==> src/rtl/bit_stream_sequencer.sv <==
// Serialises BURST_WORDS 16-bit words per frame, MSB first, with ready/valid
// handshakes on both sides and a one-cycle GAP bubble between words.
module bit_stream_sequencer #(
    parameter int BURST_WORDS = 4
) (
    input  logic        clk,
    input  logic        reset,
    input  logic        word_valid,
    input  logic [15:0] word_in,
    output logic        word_ready,
    input  logic        bit_ready,
    input  logic        abort,
    output logic        bit_out,
    output logic        bit_valid,
    output logic        bit_last,
    output logic [3:0]  sel_count,
    output logic        sel_lock,
    output logic        frame_done,
    output logic        busy
);

    typedef enum logic [1:0] {
        IDLE   = 2'd0,
        STREAM = 2'd1,
        GAP    = 2'd2
    } state_t;

    localparam logic [7:0] BURST_W    = 8'(BURST_WORDS);
    localparam logic [7:0] BURST_LAST = BURST_W - 8'd1;

    state_t      state_r, state_next_s;
    logic [3:0]  count_r, count_next_s;
    logic [7:0]  words_r, words_next_s;
    logic [15:0] word_r, word_next_s;
    logic        done_next_s;
    logic        bit_out_r;
    logic        bit_last_r;
    logic        frame_done_r;

    // Next-state, counters and holding-register update; abort overrides all.
    always_comb begin
        state_next_s = state_r;
        count_next_s = count_r;
        words_next_s = words_r;
        word_next_s  = word_r;
        done_next_s  = 1'b0;
        case (state_r)
            IDLE, GAP: begin
                if (word_valid) begin
                    word_next_s  = word_in;
                    count_next_s = 4'd0;
                    state_next_s = STREAM;
                end else begin
                    state_next_s = state_r;
                end
            end
            STREAM: begin
                if (bit_ready) begin
                    if (count_r == 4'd15) begin
                        count_next_s = 4'd0;
                        if ((words_r + 8'd1) == BURST_W) begin
                            words_next_s = 8'd0;
                            state_next_s = IDLE;
                            done_next_s  = 1'b1;
                        end else begin
                            words_next_s = words_r + 8'd1;
                            state_next_s = GAP;
                        end
                    end else begin
                        count_next_s = count_r + 4'd1;
                    end
                end else begin
                    count_next_s = count_r;
                end
            end
            default: begin
                state_next_s = IDLE;
                count_next_s = 4'd0;
                words_next_s = 8'd0;
            end
        endcase
        if (abort) begin
            state_next_s = IDLE;
            count_next_s = 4'd0;
            words_next_s = 8'd0;
            word_next_s  = word_r;
            done_next_s  = 1'b0;
        end else begin
            done_next_s  = done_next_s;
        end
    end

    // State and datapath registers; bit_out/bit_last are precomputed from next values.
    always_ff @(posedge clk or posedge reset) begin
        if (reset) begin
            state_r      <= IDLE;
            count_r      <= 4'd0;
            words_r      <= 8'd0;
            word_r       <= 16'd0;
            bit_out_r    <= 1'b0;
            bit_last_r   <= 1'b0;
            frame_done_r <= 1'b0;
        end else begin
            state_r      <= state_next_s;
            count_r      <= count_next_s;
            words_r      <= words_next_s;
            word_r       <= word_next_s;
            bit_out_r    <= word_next_s[4'd15 - count_next_s];
            bit_last_r   <= (state_next_s == STREAM) && (count_next_s == 4'd15) &&
                            (words_next_s == BURST_LAST);
            frame_done_r <= done_next_s;
        end
    end

    // word_ready is also masked by reset so it reads 0 while reset is held.
    assign word_ready = (state_r != STREAM) & ~reset;
    assign bit_valid  = (state_r == STREAM);
    assign sel_lock   = (state_r != STREAM);
    assign busy       = (state_r != IDLE);
    assign sel_count  = count_r;
    assign bit_out    = bit_out_r;
    assign bit_last   = bit_last_r;
    assign frame_done = frame_done_r;

endmodule
==> config.mk <==
export PLATFORM = ihp-sg13g2
export DESIGN_NAME = bit_stream_sequencer
export DESIGN_NICKNAME = d
export VERILOG_FILES = /design/src/rtl/bit_stream_sequencer.sv
export SDC_FILE = /design/constraint.sdc
export NUM_CORES = 1
export LEC_CHECK = 0
export BUFFER_PORTS_ARGS = -buffer_cell sg13g2_buf_2
export CAP_MARGIN = 20
export CORE_ASPECT_RATIO = 1.5
export CORE_MARGIN = 25
export CORE_UTILIZATION = 57
export DETAILED_ROUTE_END_ITERATION = 6
export PLACE_DENSITY_LB_ADDON = 0.15
export SKIP_CTS_REPAIR_TIMING = 1
export SYNTH_ARGS = -nofsm -noshare
export SYNTH_HDL_FRONTEND = slang
export SYNTH_SLANG_ARGS = --single-unit
==> constraint.sdc <==
create_clock -name clk -period 2.4 [get_ports clk]
set_clock_uncertainty 0.1 [all_clocks]
set_input_delay 0.48 -clock clk [delete_from_list [all_inputs] [get_ports clk]]
set_output_delay 0.48 -clock clk [all_outputs]
set_load 0.05 [all_outputs]
* Word level (Yosys, flattened, before mapping) *
Cells that the tools add are included.

operators by class
  bitwise logic cells = 2
  mux-type cells = 26
  equality and inequality tests = 8
  add/sub/neg operators = 3
  reductions and logical operators = 5
  order comparisons = 1

operators with widths
  operator                                                     number
  2-to-1 mux 16 bit                                            3
  2-to-1 mux 8 bit                                             4
  2-to-1 mux 4 bit                                             4
  one-hot mux 8 bit (2 select lines)                           1
  2-to-1 mux 2 bit                                             5
  adder 8 x 1 -> 8 bit (second input constant)                 1
  equality test 4 bit (second input constant)                  2
  equality test 8 x 2 -> 1 bit (second input constant)         1
  equality test 8 x 3 -> 1 bit (second input constant)         1
  one-hot mux 4 bit (2 select lines)                           1
  2-to-1 mux 1 bit                                             6
  less-than comparator 4 x 5 -> 1 bit (second input constant)  1
  adder 4 x 1 -> 4 bit (second input constant)                 1
  binary-select mux 1 bit (select 4 bit)                       1
  equality test 2 x 1 -> 1 bit (second input constant)         2
  one-hot mux 2 bit (2 select lines)                           1
  subtractor 4 bit (first input constant)                      1
  equality test 2 bit (second input constant)                  1
  logical AND 1 bit                                            2
  zero test 2 bit                                              1
  inequality test 2 x 1 -> 1 bit (second input constant)       1
  nonzero test 2 bit                                           1
  OR reduction 2 bit                                           1
  AND 1 bit                                                    1
  inverter 1 bit                                               1

word-level totals
  input port bits = 21
  output and inout bits = 11
  register bits after elaboration = 33

* Logic depth before layout (Yosys ltp) *
Gate-level depths: netlist (run 1).

  depth after elaboration = 10
  gate-level depth with buffers = 9
  gate-level depth less buffers = 8

* Least setup slack after synthesis (run 1) *
OpenSTA, ideal clock, no wires.

  kind = input port to flip-flop
  start = in abort
  end = reg word_r[8]
  arrival time = 1353 ps
  path buffers = 4
  stages = 7
  slack = 825 ps
  setup time = 122 ps
  cell sequence = buf_2 -> nor2_1 -> and2_1 -> buf_2 -> buf_2 -> buf_2 -> mux2_1

between the ends
  cells in the longest elaborated chain, start to end = 1

RTL lines
  item                  line  RTL
  start, declared       12    input logic abort,
  2-to-1 mux 16 bit     82    if (abort) begin
  via word_next_s[8]    34    logic [15:0] word_r, word_next_s;
  end signal, assigned  107   word_r <= word_next_s;
  end, declared         34

The timed path passes the listed nets, and every way through them passes these cells.

* Worst setup path in the final report (run 1) *
  start = reg count_r[2], in the netlist sel_count[2]
  end = reg bit_last_r, in the netlist bit_last

between the ends
  cells in the longest elaborated chain, start to end = 8
  elaborated cells on any way between the ends = 20
  classes of those cells = 1 x add/sub; 4 x eq/ne; 13 x mux; 2 x reduce/logical

RTL lines
  item                                                                                             line    RTL
  start, declared                                                                                  32      logic [3:0] count_r, count_next_s;
  start signal, assigned                                                                           105     count_r <= count_next_s;
  adder 4 x 1 -> 4 bit / equality test 4 bit (equally long branches)                               70, 59
  2-to-1 mux 4 bit / 2-to-1 mux 2 bit (equally long branches)                                      59      if (count_r == 4'd15) begin
  2-to-1 mux 4 bit / 2-to-1 mux 2 bit (equally long branches)                                      58      if (bit_ready) begin
  one-hot mux 4 bit (2 select lines) / one-hot mux 2 bit (2 select lines) (equally long branches)  47      case (state_r)
  2-to-1 mux 4 bit / 2-to-1 mux 2 bit (equally long branches)                                      82
  equality test 4 bit / equality test 2 x 1 -> 1 bit (equally long branches)                       109     bit_last_r <= (state_next_s == STREAM) && (count_next_s == 4'd15) &&
  logical AND 1 bit                                                                                109
  logical AND 1 bit *                                                                              109
  end signal, assigned                                                                             109
  end, declared                                                                                    37      logic bit_last_r;

Mark *: on every way between the ends. The rest lies on a longest branch, timed or not.

==> results of run 1 <==
synth_stat cells (3+ instances only):
cell type,n
nor4_1,16
o21ai_1,11
nor3_1,5
a21o_1,3
nand2b_1,3
inv_1,12
buf_2,4
a21oi_1,8
a221oi_1,6
nand3_1,7
and2_1,5
buf_1,4
nand2_1,15
a22oi_1,6
and4_1,3
dfrbpq_1,33
nand4_1,8
buf_4,3
nor2_1,19
mux2_1,17
and3_1,4
area by class of cell:
cell class	instances	area (um2)	area share
clock buffer	9	131	0.0331
clock inverter	7	38.1	0.00965
inverter	14	79.8	0.0202
multi-input combinational	153	1690	0.429
sequential	33	1620	0.409
timing repair buffer	46	390	0.0988
power groups by stage:
stage	combinational, mW	sequential, mW	clock, mW
2_1_floorplan	0.117	0.851	0
3_3_place_gp	0.161	0.849	0
3_5_place_dp	0.167	0.850	0
4_1_cts	0.167	0.842	0.287
5_1_grt	0.183	0.846	0.313
6_report	0.167	0.842	0.280
worst paths after layout:
path / from / to
max: sel_count[2]$_DFF_PP0_ / bit_last$_DFF_PP0_
min: word_r[9]$_DFF_PP0_ / word_r[9]$_DFF_PP0_
max reg2reg: sel_count[2]$_DFF_PP0_ / bit_last$_DFF_PP0_
min reg2reg: word_r[9]$_DFF_PP0_ / word_r[9]$_DFF_PP0_
max in group asynchronous: reset / word_r[7]$_DFF_PP0_
min in group asynchronous: reset / words_r[1]$_DFF_PP0_
sequential cells by signal (all words and copies together), names as in the netlist:
name	flops
bit_last	1
word_r	16
bit_out	1
state_r	2
words_r	8
frame_done	1
sel_count	4
stage by stage:
| stage | power [mW] | util | hold WS [ps] | setup WS [ps] | std cells |
|---|---|---|---|---|---|
| after detailed placement | 1.02 | 0.627 | 208 | 534 | 246 |
| after global placement | 1.01 | 0.627 | 204 | 571 | 246 |
| after global routing | 1.34 | 0.655 | 233 | 595 | 262 |
| after floorplan | 0.969 | - | 179 | 825 | 213 |
| final | 1.29 | 0.655 | 214 | 691 | 262 |
| after CTS | 1.30 | 0.655 | 221 | 746 | 262 |
logic make-up (layout without fill, tap and decap cells):
family,Yosys count,after routing
mux,19,19
compound gates,35,35
flops,33,33
simple gates,95,95
buf+inv,27,76
xor+xnor,4,4
worst max-delay path, stage by stage, from the launching register on:
cell	delay (ps)
dfrbpq_1	290
nand4_1	280
nor3_2	300
xor2_1	120
nor4_1	210
o21ai_1	130
nor4_2	120
per-layer routing:
metal | GRT usage | wire length (um)
Metal5 | 0 | 0
Metal2 | 0.194 | 4380
Metal3 | 0.0751 | 2610
Metal4 | 0.00388 | 540
==> flow_summary.ini, run 1 <==
[floorplanning]
num_rows = 25
ioPinCount = 32
die_area_um2 = 16800
die_h_um = 147
core_area_um2 = 6030
initial_core_util = 0.588
die_w_um = 114
tap-cell-count = 0

[sta]
drv_fanout = 0
fmax_mhz = 585
grt_setup_unrepaired = false
fin_crit_sh = 0.712
fin_setup_tns_ps = 0
hold_violations = 0
slew_violations = 0
setup_viol_count_final = 0
fin_crit_ps = 1710
max-slew-margin-rel = 0.888
worstMarginPinSlew_ps = 282

[logic_synthesis]
synth_compound_area_frac = 0.106
synthMuxAreaShare = 0.0982
syn_nets = 234
synth_area_per_cell_um2 = 16.7
yosysTopAreaCell = dfrbpq_1
yosys-top-cells-area = dfrbpq_1, mux2_1, nor4_1
yosysTopAreaCellShare = 0.456
synth.cell_area_um2 = 3550
ys_ff_latch = 33
synth_warnings = 1
syn_inst = 213
ys_seq_area_frac = 0.456
synthDistinctLibCells = 35
synth-xor-area-share = 0.0164
synth_comb_area_leader = simple AND/OR/NAND/NOR gates
synth_simple_gate_area_share = 0.257
synth_ff_type = dfrbpq_1

[drt]
first_iter_violations = 247
vias = 1817
drc = 0
routedWlPerCell_um = 28.8
first_pass_iters = 4
ant_nets = 0
via_per_inst = 6.94
drt_wl_total_um = 7530

[cts]
cts_sinks = 33
clock_path_buffers = 2
insertion_delay_ps = 220
clk_pin_slew_ps = 40
htreeDepth = 3
cts_buffers = 9
cts_tree = built
cts_root_buf = buf_4

[power_and_ir_drop]
p_comb_frac = 0.129
clkPwrFrac = 0.217
power_switching_uw = 249
swShare = 0.193
power_density_nw_per_um2 = 326
seqPwrFrac = 0.653
p_leak_nw = 142
vdd_ir_drop_max_uv = 4270
p_int_mw = 1.04

[layout]
drive_above_1_share = 0.183
layout_commonest_cell = dfrbpq_1
fin_nets = 278
area_growth_pct = 11.4
final_cell_mix = dfrbpq_1, buf_2, nor2_1, inv_1, mux2_1
fin_area_um2 = 3950
antenna_cells = 0
n_fill_cell = 345

[grt]
grt_pass1_wl_um = 11700
grt_pass1_vias = 1711
grt_overflow = 0
grt_max_degree = 9
grt_usage = 0.0651
antenna_found_initial = 0

[critical_path]
r2r_setup_slack_ps = 690
crit_fanout = 8
worst-setup-path-type = register to register
worstPathRequired_ps = 2370
setup.worst_path.start_class = register
end_kind = register
cp.arrival_ps = 1680
worstRegToRegCells = 6

[placement]
hpwlAfterDp_um = 6030
place_area_um2 = 3780
port_buffers = 31
place_congestion = 0.468

[flow_run]
drv_cap = 0

[hold_path]
hold_class = register to register
whs_path_depth = 2

[run_status]
status = completed
Power figures use the tool's default switching activity.
==> run 2: changes to the inputs <==
Clock period 2.4 ns to 1.7 ns, I/O delays scaled along.
==> flow_summary.ini, run 2 (synthesized netlist as in run 1, its figures left out) <==
[critical_path]
worstPathRequired_ps = 1680
reg2reg_to = bit_last$_DFF_PP0_
worstRegToRegCells = 7
end_kind = register
setup.worst_path.start_class = register
r2r_setup_slack_ps = 130
cp.arrival_ps = 1560
worst-setup-path-type = register to register
crit_fanout = 8
r2r-start = sel_count[2]$_DFF_PP0_

[grt]
grt_usage = 0.0642
antenna_found_initial = 0
grt_max_degree = 9
grt_pass1_vias = 1788
grt_overflow = 0
grt_pass1_wl_um = 11700

[drt]
drc = 0
first_iter_violations = 210
routedWlPerCell_um = 26.8
wl_metal2_um = 4060
ant_nets = 0
via_per_inst = 6.76
vias = 1832
wl_metal4_um = 591
drt_wl_total_um = 7270
wl_metal3_um = 2620
first_pass_iters = 4

[cts]
cts_buffers = 9
clock_path_buffers = 2
cts_tree = built
cts_root_buf = buf_4
htreeDepth = 3
insertion_delay_ps = 220
cts_sinks = 33
clk_pin_slew_ps = 40

[sta]
fin_crit_sh = 0.925
hold_violations = 0
fin_crit_ps = 1570
max-slew-margin-rel = 0.891
setup_viol_count_final = 0
drv_fanout = 0
worstMarginPinSlew_ps = 272
slew_violations = 0
fmax_mhz = 636

[power_and_ir_drop]
p_comb_frac = 0.131
p_leak_nw = 144
vdd_ir_drop_max_uv = 6670
swShare = 0.193
seqPwrFrac = 0.653
totalPowerFinal_mw = 1.82
clkPwrFrac = 0.216
power_switching_uw = 351
power_density_nw_per_um2 = 451
p_int_mw = 1.47

[flow_run]
drv_cap = 0

[floorplanning]
die_w_um = 114
die_h_um = 147
tap-cell-count = 0
ioPinCount = 32
initial_core_util = 0.588
num_rows = 25
die_area_um2 = 16800
core_area_um2 = 6030

[hold_path]
hp-start = word_in[9]
hold_class = primary input to register
whs_path_depth = 3
min_to = word_r[9]$_DFF_PP0_

[layout]
layout_commonest_cell = buf_2
antenna_cells = 0
area_growth_pct = 14.0
stdcell_count = 271
drive_above_1_share = 0.196
largest-register = word_r
fin_nets = 287
largest_register_ffs = 16
final_cell_mix = buf_2, dfrbpq_1, nor2_1, inv_1, buf_1

[placement]
place_congestion = 0.459
placed_cells = 254
port_buffers = 31
hpwlAfterDp_um = 5920

[run_status]
status = completed
==> run 2: changes by cell type in the layout (fill, tap and decap cells not counted) <==
cell / delta
buf_1: +4
buf_2: +3
buf_4: +1
buf_8: +1
==> run 2: how the worst max path moves through the flow <==
| stage | startpoint | end | slack, ps | cells after the start |
|---|---|---|---|---|
| floorplan | sel_count[2]$_DFF_PP0_ | bit_last$_DFF_PP0_ | 150 | 7 |
| global placement | bit_ready | bit_last$_DFF_PP0_ | 70 | 7 |
| detailed placement | bit_ready | bit_last$_DFF_PP0_ | -10 | 7 |
| CTS | sel_count[2]$_DFF_PP0_ | bit_last$_DFF_PP0_ | 40 | 6 |
| global route | sel_count[2]$_DFF_PP0_ | bit_last$_DFF_PP0_ | -2 | 8 |
| finish | sel_count[2]$_DFF_PP0_ | bit_last$_DFF_PP0_ | 130 | 7 |
==> run 2: power groups by stage <==
stage               sequential [mW]  clock (mW)  combinational [mW]
floorplan                      1.20           0               0.166
global placement               1.20           0               0.232
detailed placement             1.20           0               0.239
CTS                            1.19       0.406               0.240
global route                   1.20       0.443               0.262
finish                         1.19       0.394               0.238
==> run 2: area by class of cell <==
class / instances / area, um2
inverter: 14 / 79.8
timing repair buffer: 55 / 484
sequential: 33 / 1620
multi-input combinational: 153 / 1690
clock inverter: 7 / 38.1
fill: 311 / 1990
clock buffer: 9 / 131
==> run 2: worst max-delay path, stage by stage, from the launching register on <==
cell	delay [ps]
dfrbpq_1	300
nand4_1	150
buf_4	120
nor3_2	200
xor2_1	120
nor4_1	210
o21ai_1	130
nor4_2	100
==> run 2: layer usage <==
metal | vias to the layer above | track usage | part of all wire
Metal1 | 918 | - | -
Metal2 | 823 | 0.183 | 0.56
Metal3 | 91 | 0.0787 | 0.36
Metal4 | 0 | 0.00665 | 0.081
Metal5 | - | 0 | 0
==> run 2: stage by stage <==
stage	instance area, um2	setup slack, ps	utilization	hold WS (ps)	TNS, ps
after floorplan	3550	152	-	179	0
after global placement	3860	68.6	0.640	205	0
after detailed placement	3860	-11.3	0.640	211	-11.3
after CTS	4030	43.2	0.668	174	0
after global routing	4040	-1.57	0.670	167	-1.57
final	4040	127	0.670	184	0
==> run 3: changes to the inputs <==
Settings changed: RECOVER_POWER set to 100.
Clock period 1.7 ns to 1.8 ns, I/O delays scaled along.
==> flow_summary.ini, run 3 (synthesized netlist as in run 1, its figures left out) <==
[run_status]
status = completed

[floorplanning]
initial_core_util = 0.588
num_rows = 25
die_w_um = 114
die_h_um = 147
tap-cell-count = 0
ioPinCount = 32
die_area_um2 = 16800
core_area_um2 = 6030

[drt]
drc = 0
first_iter_violations = 209
ant_nets = 0
vias = 1897
routedWlPerCell_um = 28.8
first_pass_iters = 4
drt_wl_total_um = 7710
via_per_inst = 7.08

[layout]
drive_above_1_share = 0.134
n_fill_cell = 322
area_growth_pct = 12.0
largest-register = word_r
final_cell_mix = dfrbpq_1, buf_1, nor2_1, inv_1, buf_2
stdcell_count = 268
fin_nets = 284
antenna_cells = 0
largest_register_ffs = 16

[sta]
hold_violations = 0
slew_violations = 0
setup_viol_count_final = 0
fin_crit_ps = 1640
fin_hold_ws_ps = 223
fin_crit_sh = 0.909
drv_fanout = 0
worstMarginPinSlew_ps = 258
max-slew-margin-rel = 0.897
fin_setup_tns_ps = 0
grt_setup_unrepaired = false
fmax_mhz = 611

[critical_path]
worst-setup-path-type = register to register
critPathMaxStageDelay_ps = 270
end_kind = register
setup.worst_path.start_class = register
cpLargestDelayFamily = simple AND/OR/NAND/NOR gates
path_buf_inv = 2
crit_fanout = 8
slowest_stage = dfrbpq_1
worstPathRequired_ps = 1780
crit_chain = nor2b_2, inv_2, buf_1, nor2_1, a221oi_1, nor4_1, nand4_1, nor4_2
cp.arrival_ps = 1610

[placement]
hpwlAfterDp_um = 6130
port_buffers = 31
place_congestion = 0.458
placed_cells = 252

[grt]
busiest_layer = Metal2
use_metal3 = 0.0807
grt_overflow = 0
grt_pass1_wl_um = 12000
grt_usage = 0.0675
use_metal2 = 0.194
grt_pass1_vias = 1780
grt_max_degree = 9
grt_util_metal4 = 0.00721
antenna_found_initial = 0

[cts]
clock_path_buffers = 2
cts_root_buf = buf_4
htreeDepth = 3
cts_sinks = 33
clk_pin_slew_ps = 40
insertion_delay_ps = 220
cts_tree = built
cts_buffers = 9

[hold_path]
hold_class = register to register

[power_and_ir_drop]
p_leak_nw = 145
power_density_nw_per_um2 = 435
vdd_ir_drop_max_uv = 4780

[flow_run]
drv_cap = 0
-- run 3: cell types whose count changed in the layout (fill, tap and decap cells not counted), sizes merged --
cell  change
buf       -3
-- run 3: layer usage --
| layer | routed length (um) | up-vias | part of all wire |
|---|---|---|---|
| Metal1 | - | 910 | - |
| Metal2 | 4160 | 874 | 0.54 |
| Metal3 | 2680 | 113 | 0.35 |
| Metal4 | 876 | 0 | 0.11 |
| Metal5 | 0 | - | 0 |
-- run 3: final timing paths --
path,from,end,slack (ps),cells after the start
max,state_r[0]$_DFF_PP0_,bit_last$_DFF_PP0_,160,8
max in group asynchronous,reset,word_r[4]$_DFF_PP0_,880,3
min reg2reg,word_r[11]$_DFF_PP0_,word_r[11]$_DFF_PP0_,220,1
min in group asynchronous,reset,state_r[1]$_DFF_PP0_,420,2
max reg2reg,state_r[0]$_DFF_PP0_,bit_last$_DFF_PP0_,160,8
min,word_r[11]$_DFF_PP0_,word_r[11]$_DFF_PP0_,220,1
-- run 3: area by class of cell --
cell class / instances / area, um2 / area share
Multi-Input combinational cell: 153 / 1690 / 0.427
Sequential cell: 33 / 1620 / 0.407
Timing Repair Buffer: 52 / 412 / 0.104
Clock inverter: 7 / 38.1 / 0.00959
Inverter: 14 / 79.8 / 0.0201
Clock buffer: 9 / 131 / 0.0329
-- run 3: power breakdown --
| group | switching (mW) | internal, mW | total, mW |
|---|---|---|---|
| clock network | 0.188 | 0.195 | 0.382 |
| logic | 0.123 | 0.0961 | 0.219 |
| registers | 0.0357 | 1.09 | 1.13 |
| total | 0.346 | 1.38 | 1.73 |
-- run 3: stage by stage --
step / total power [mW] / cell area [um2] / util / setup WS (ps)
detailed placement: 1.36 / 3820 / 0.634 / 118
global route: 1.80 / 3970 / 0.658 / 25.2
floorplan: 1.29 / 3550 / - / 252
finish: 1.73 / 3970 / 0.658 / 164
global placement: 1.35 / 3820 / 0.634 / 140
CTS: 1.74 / 3990 / 0.662 / 192
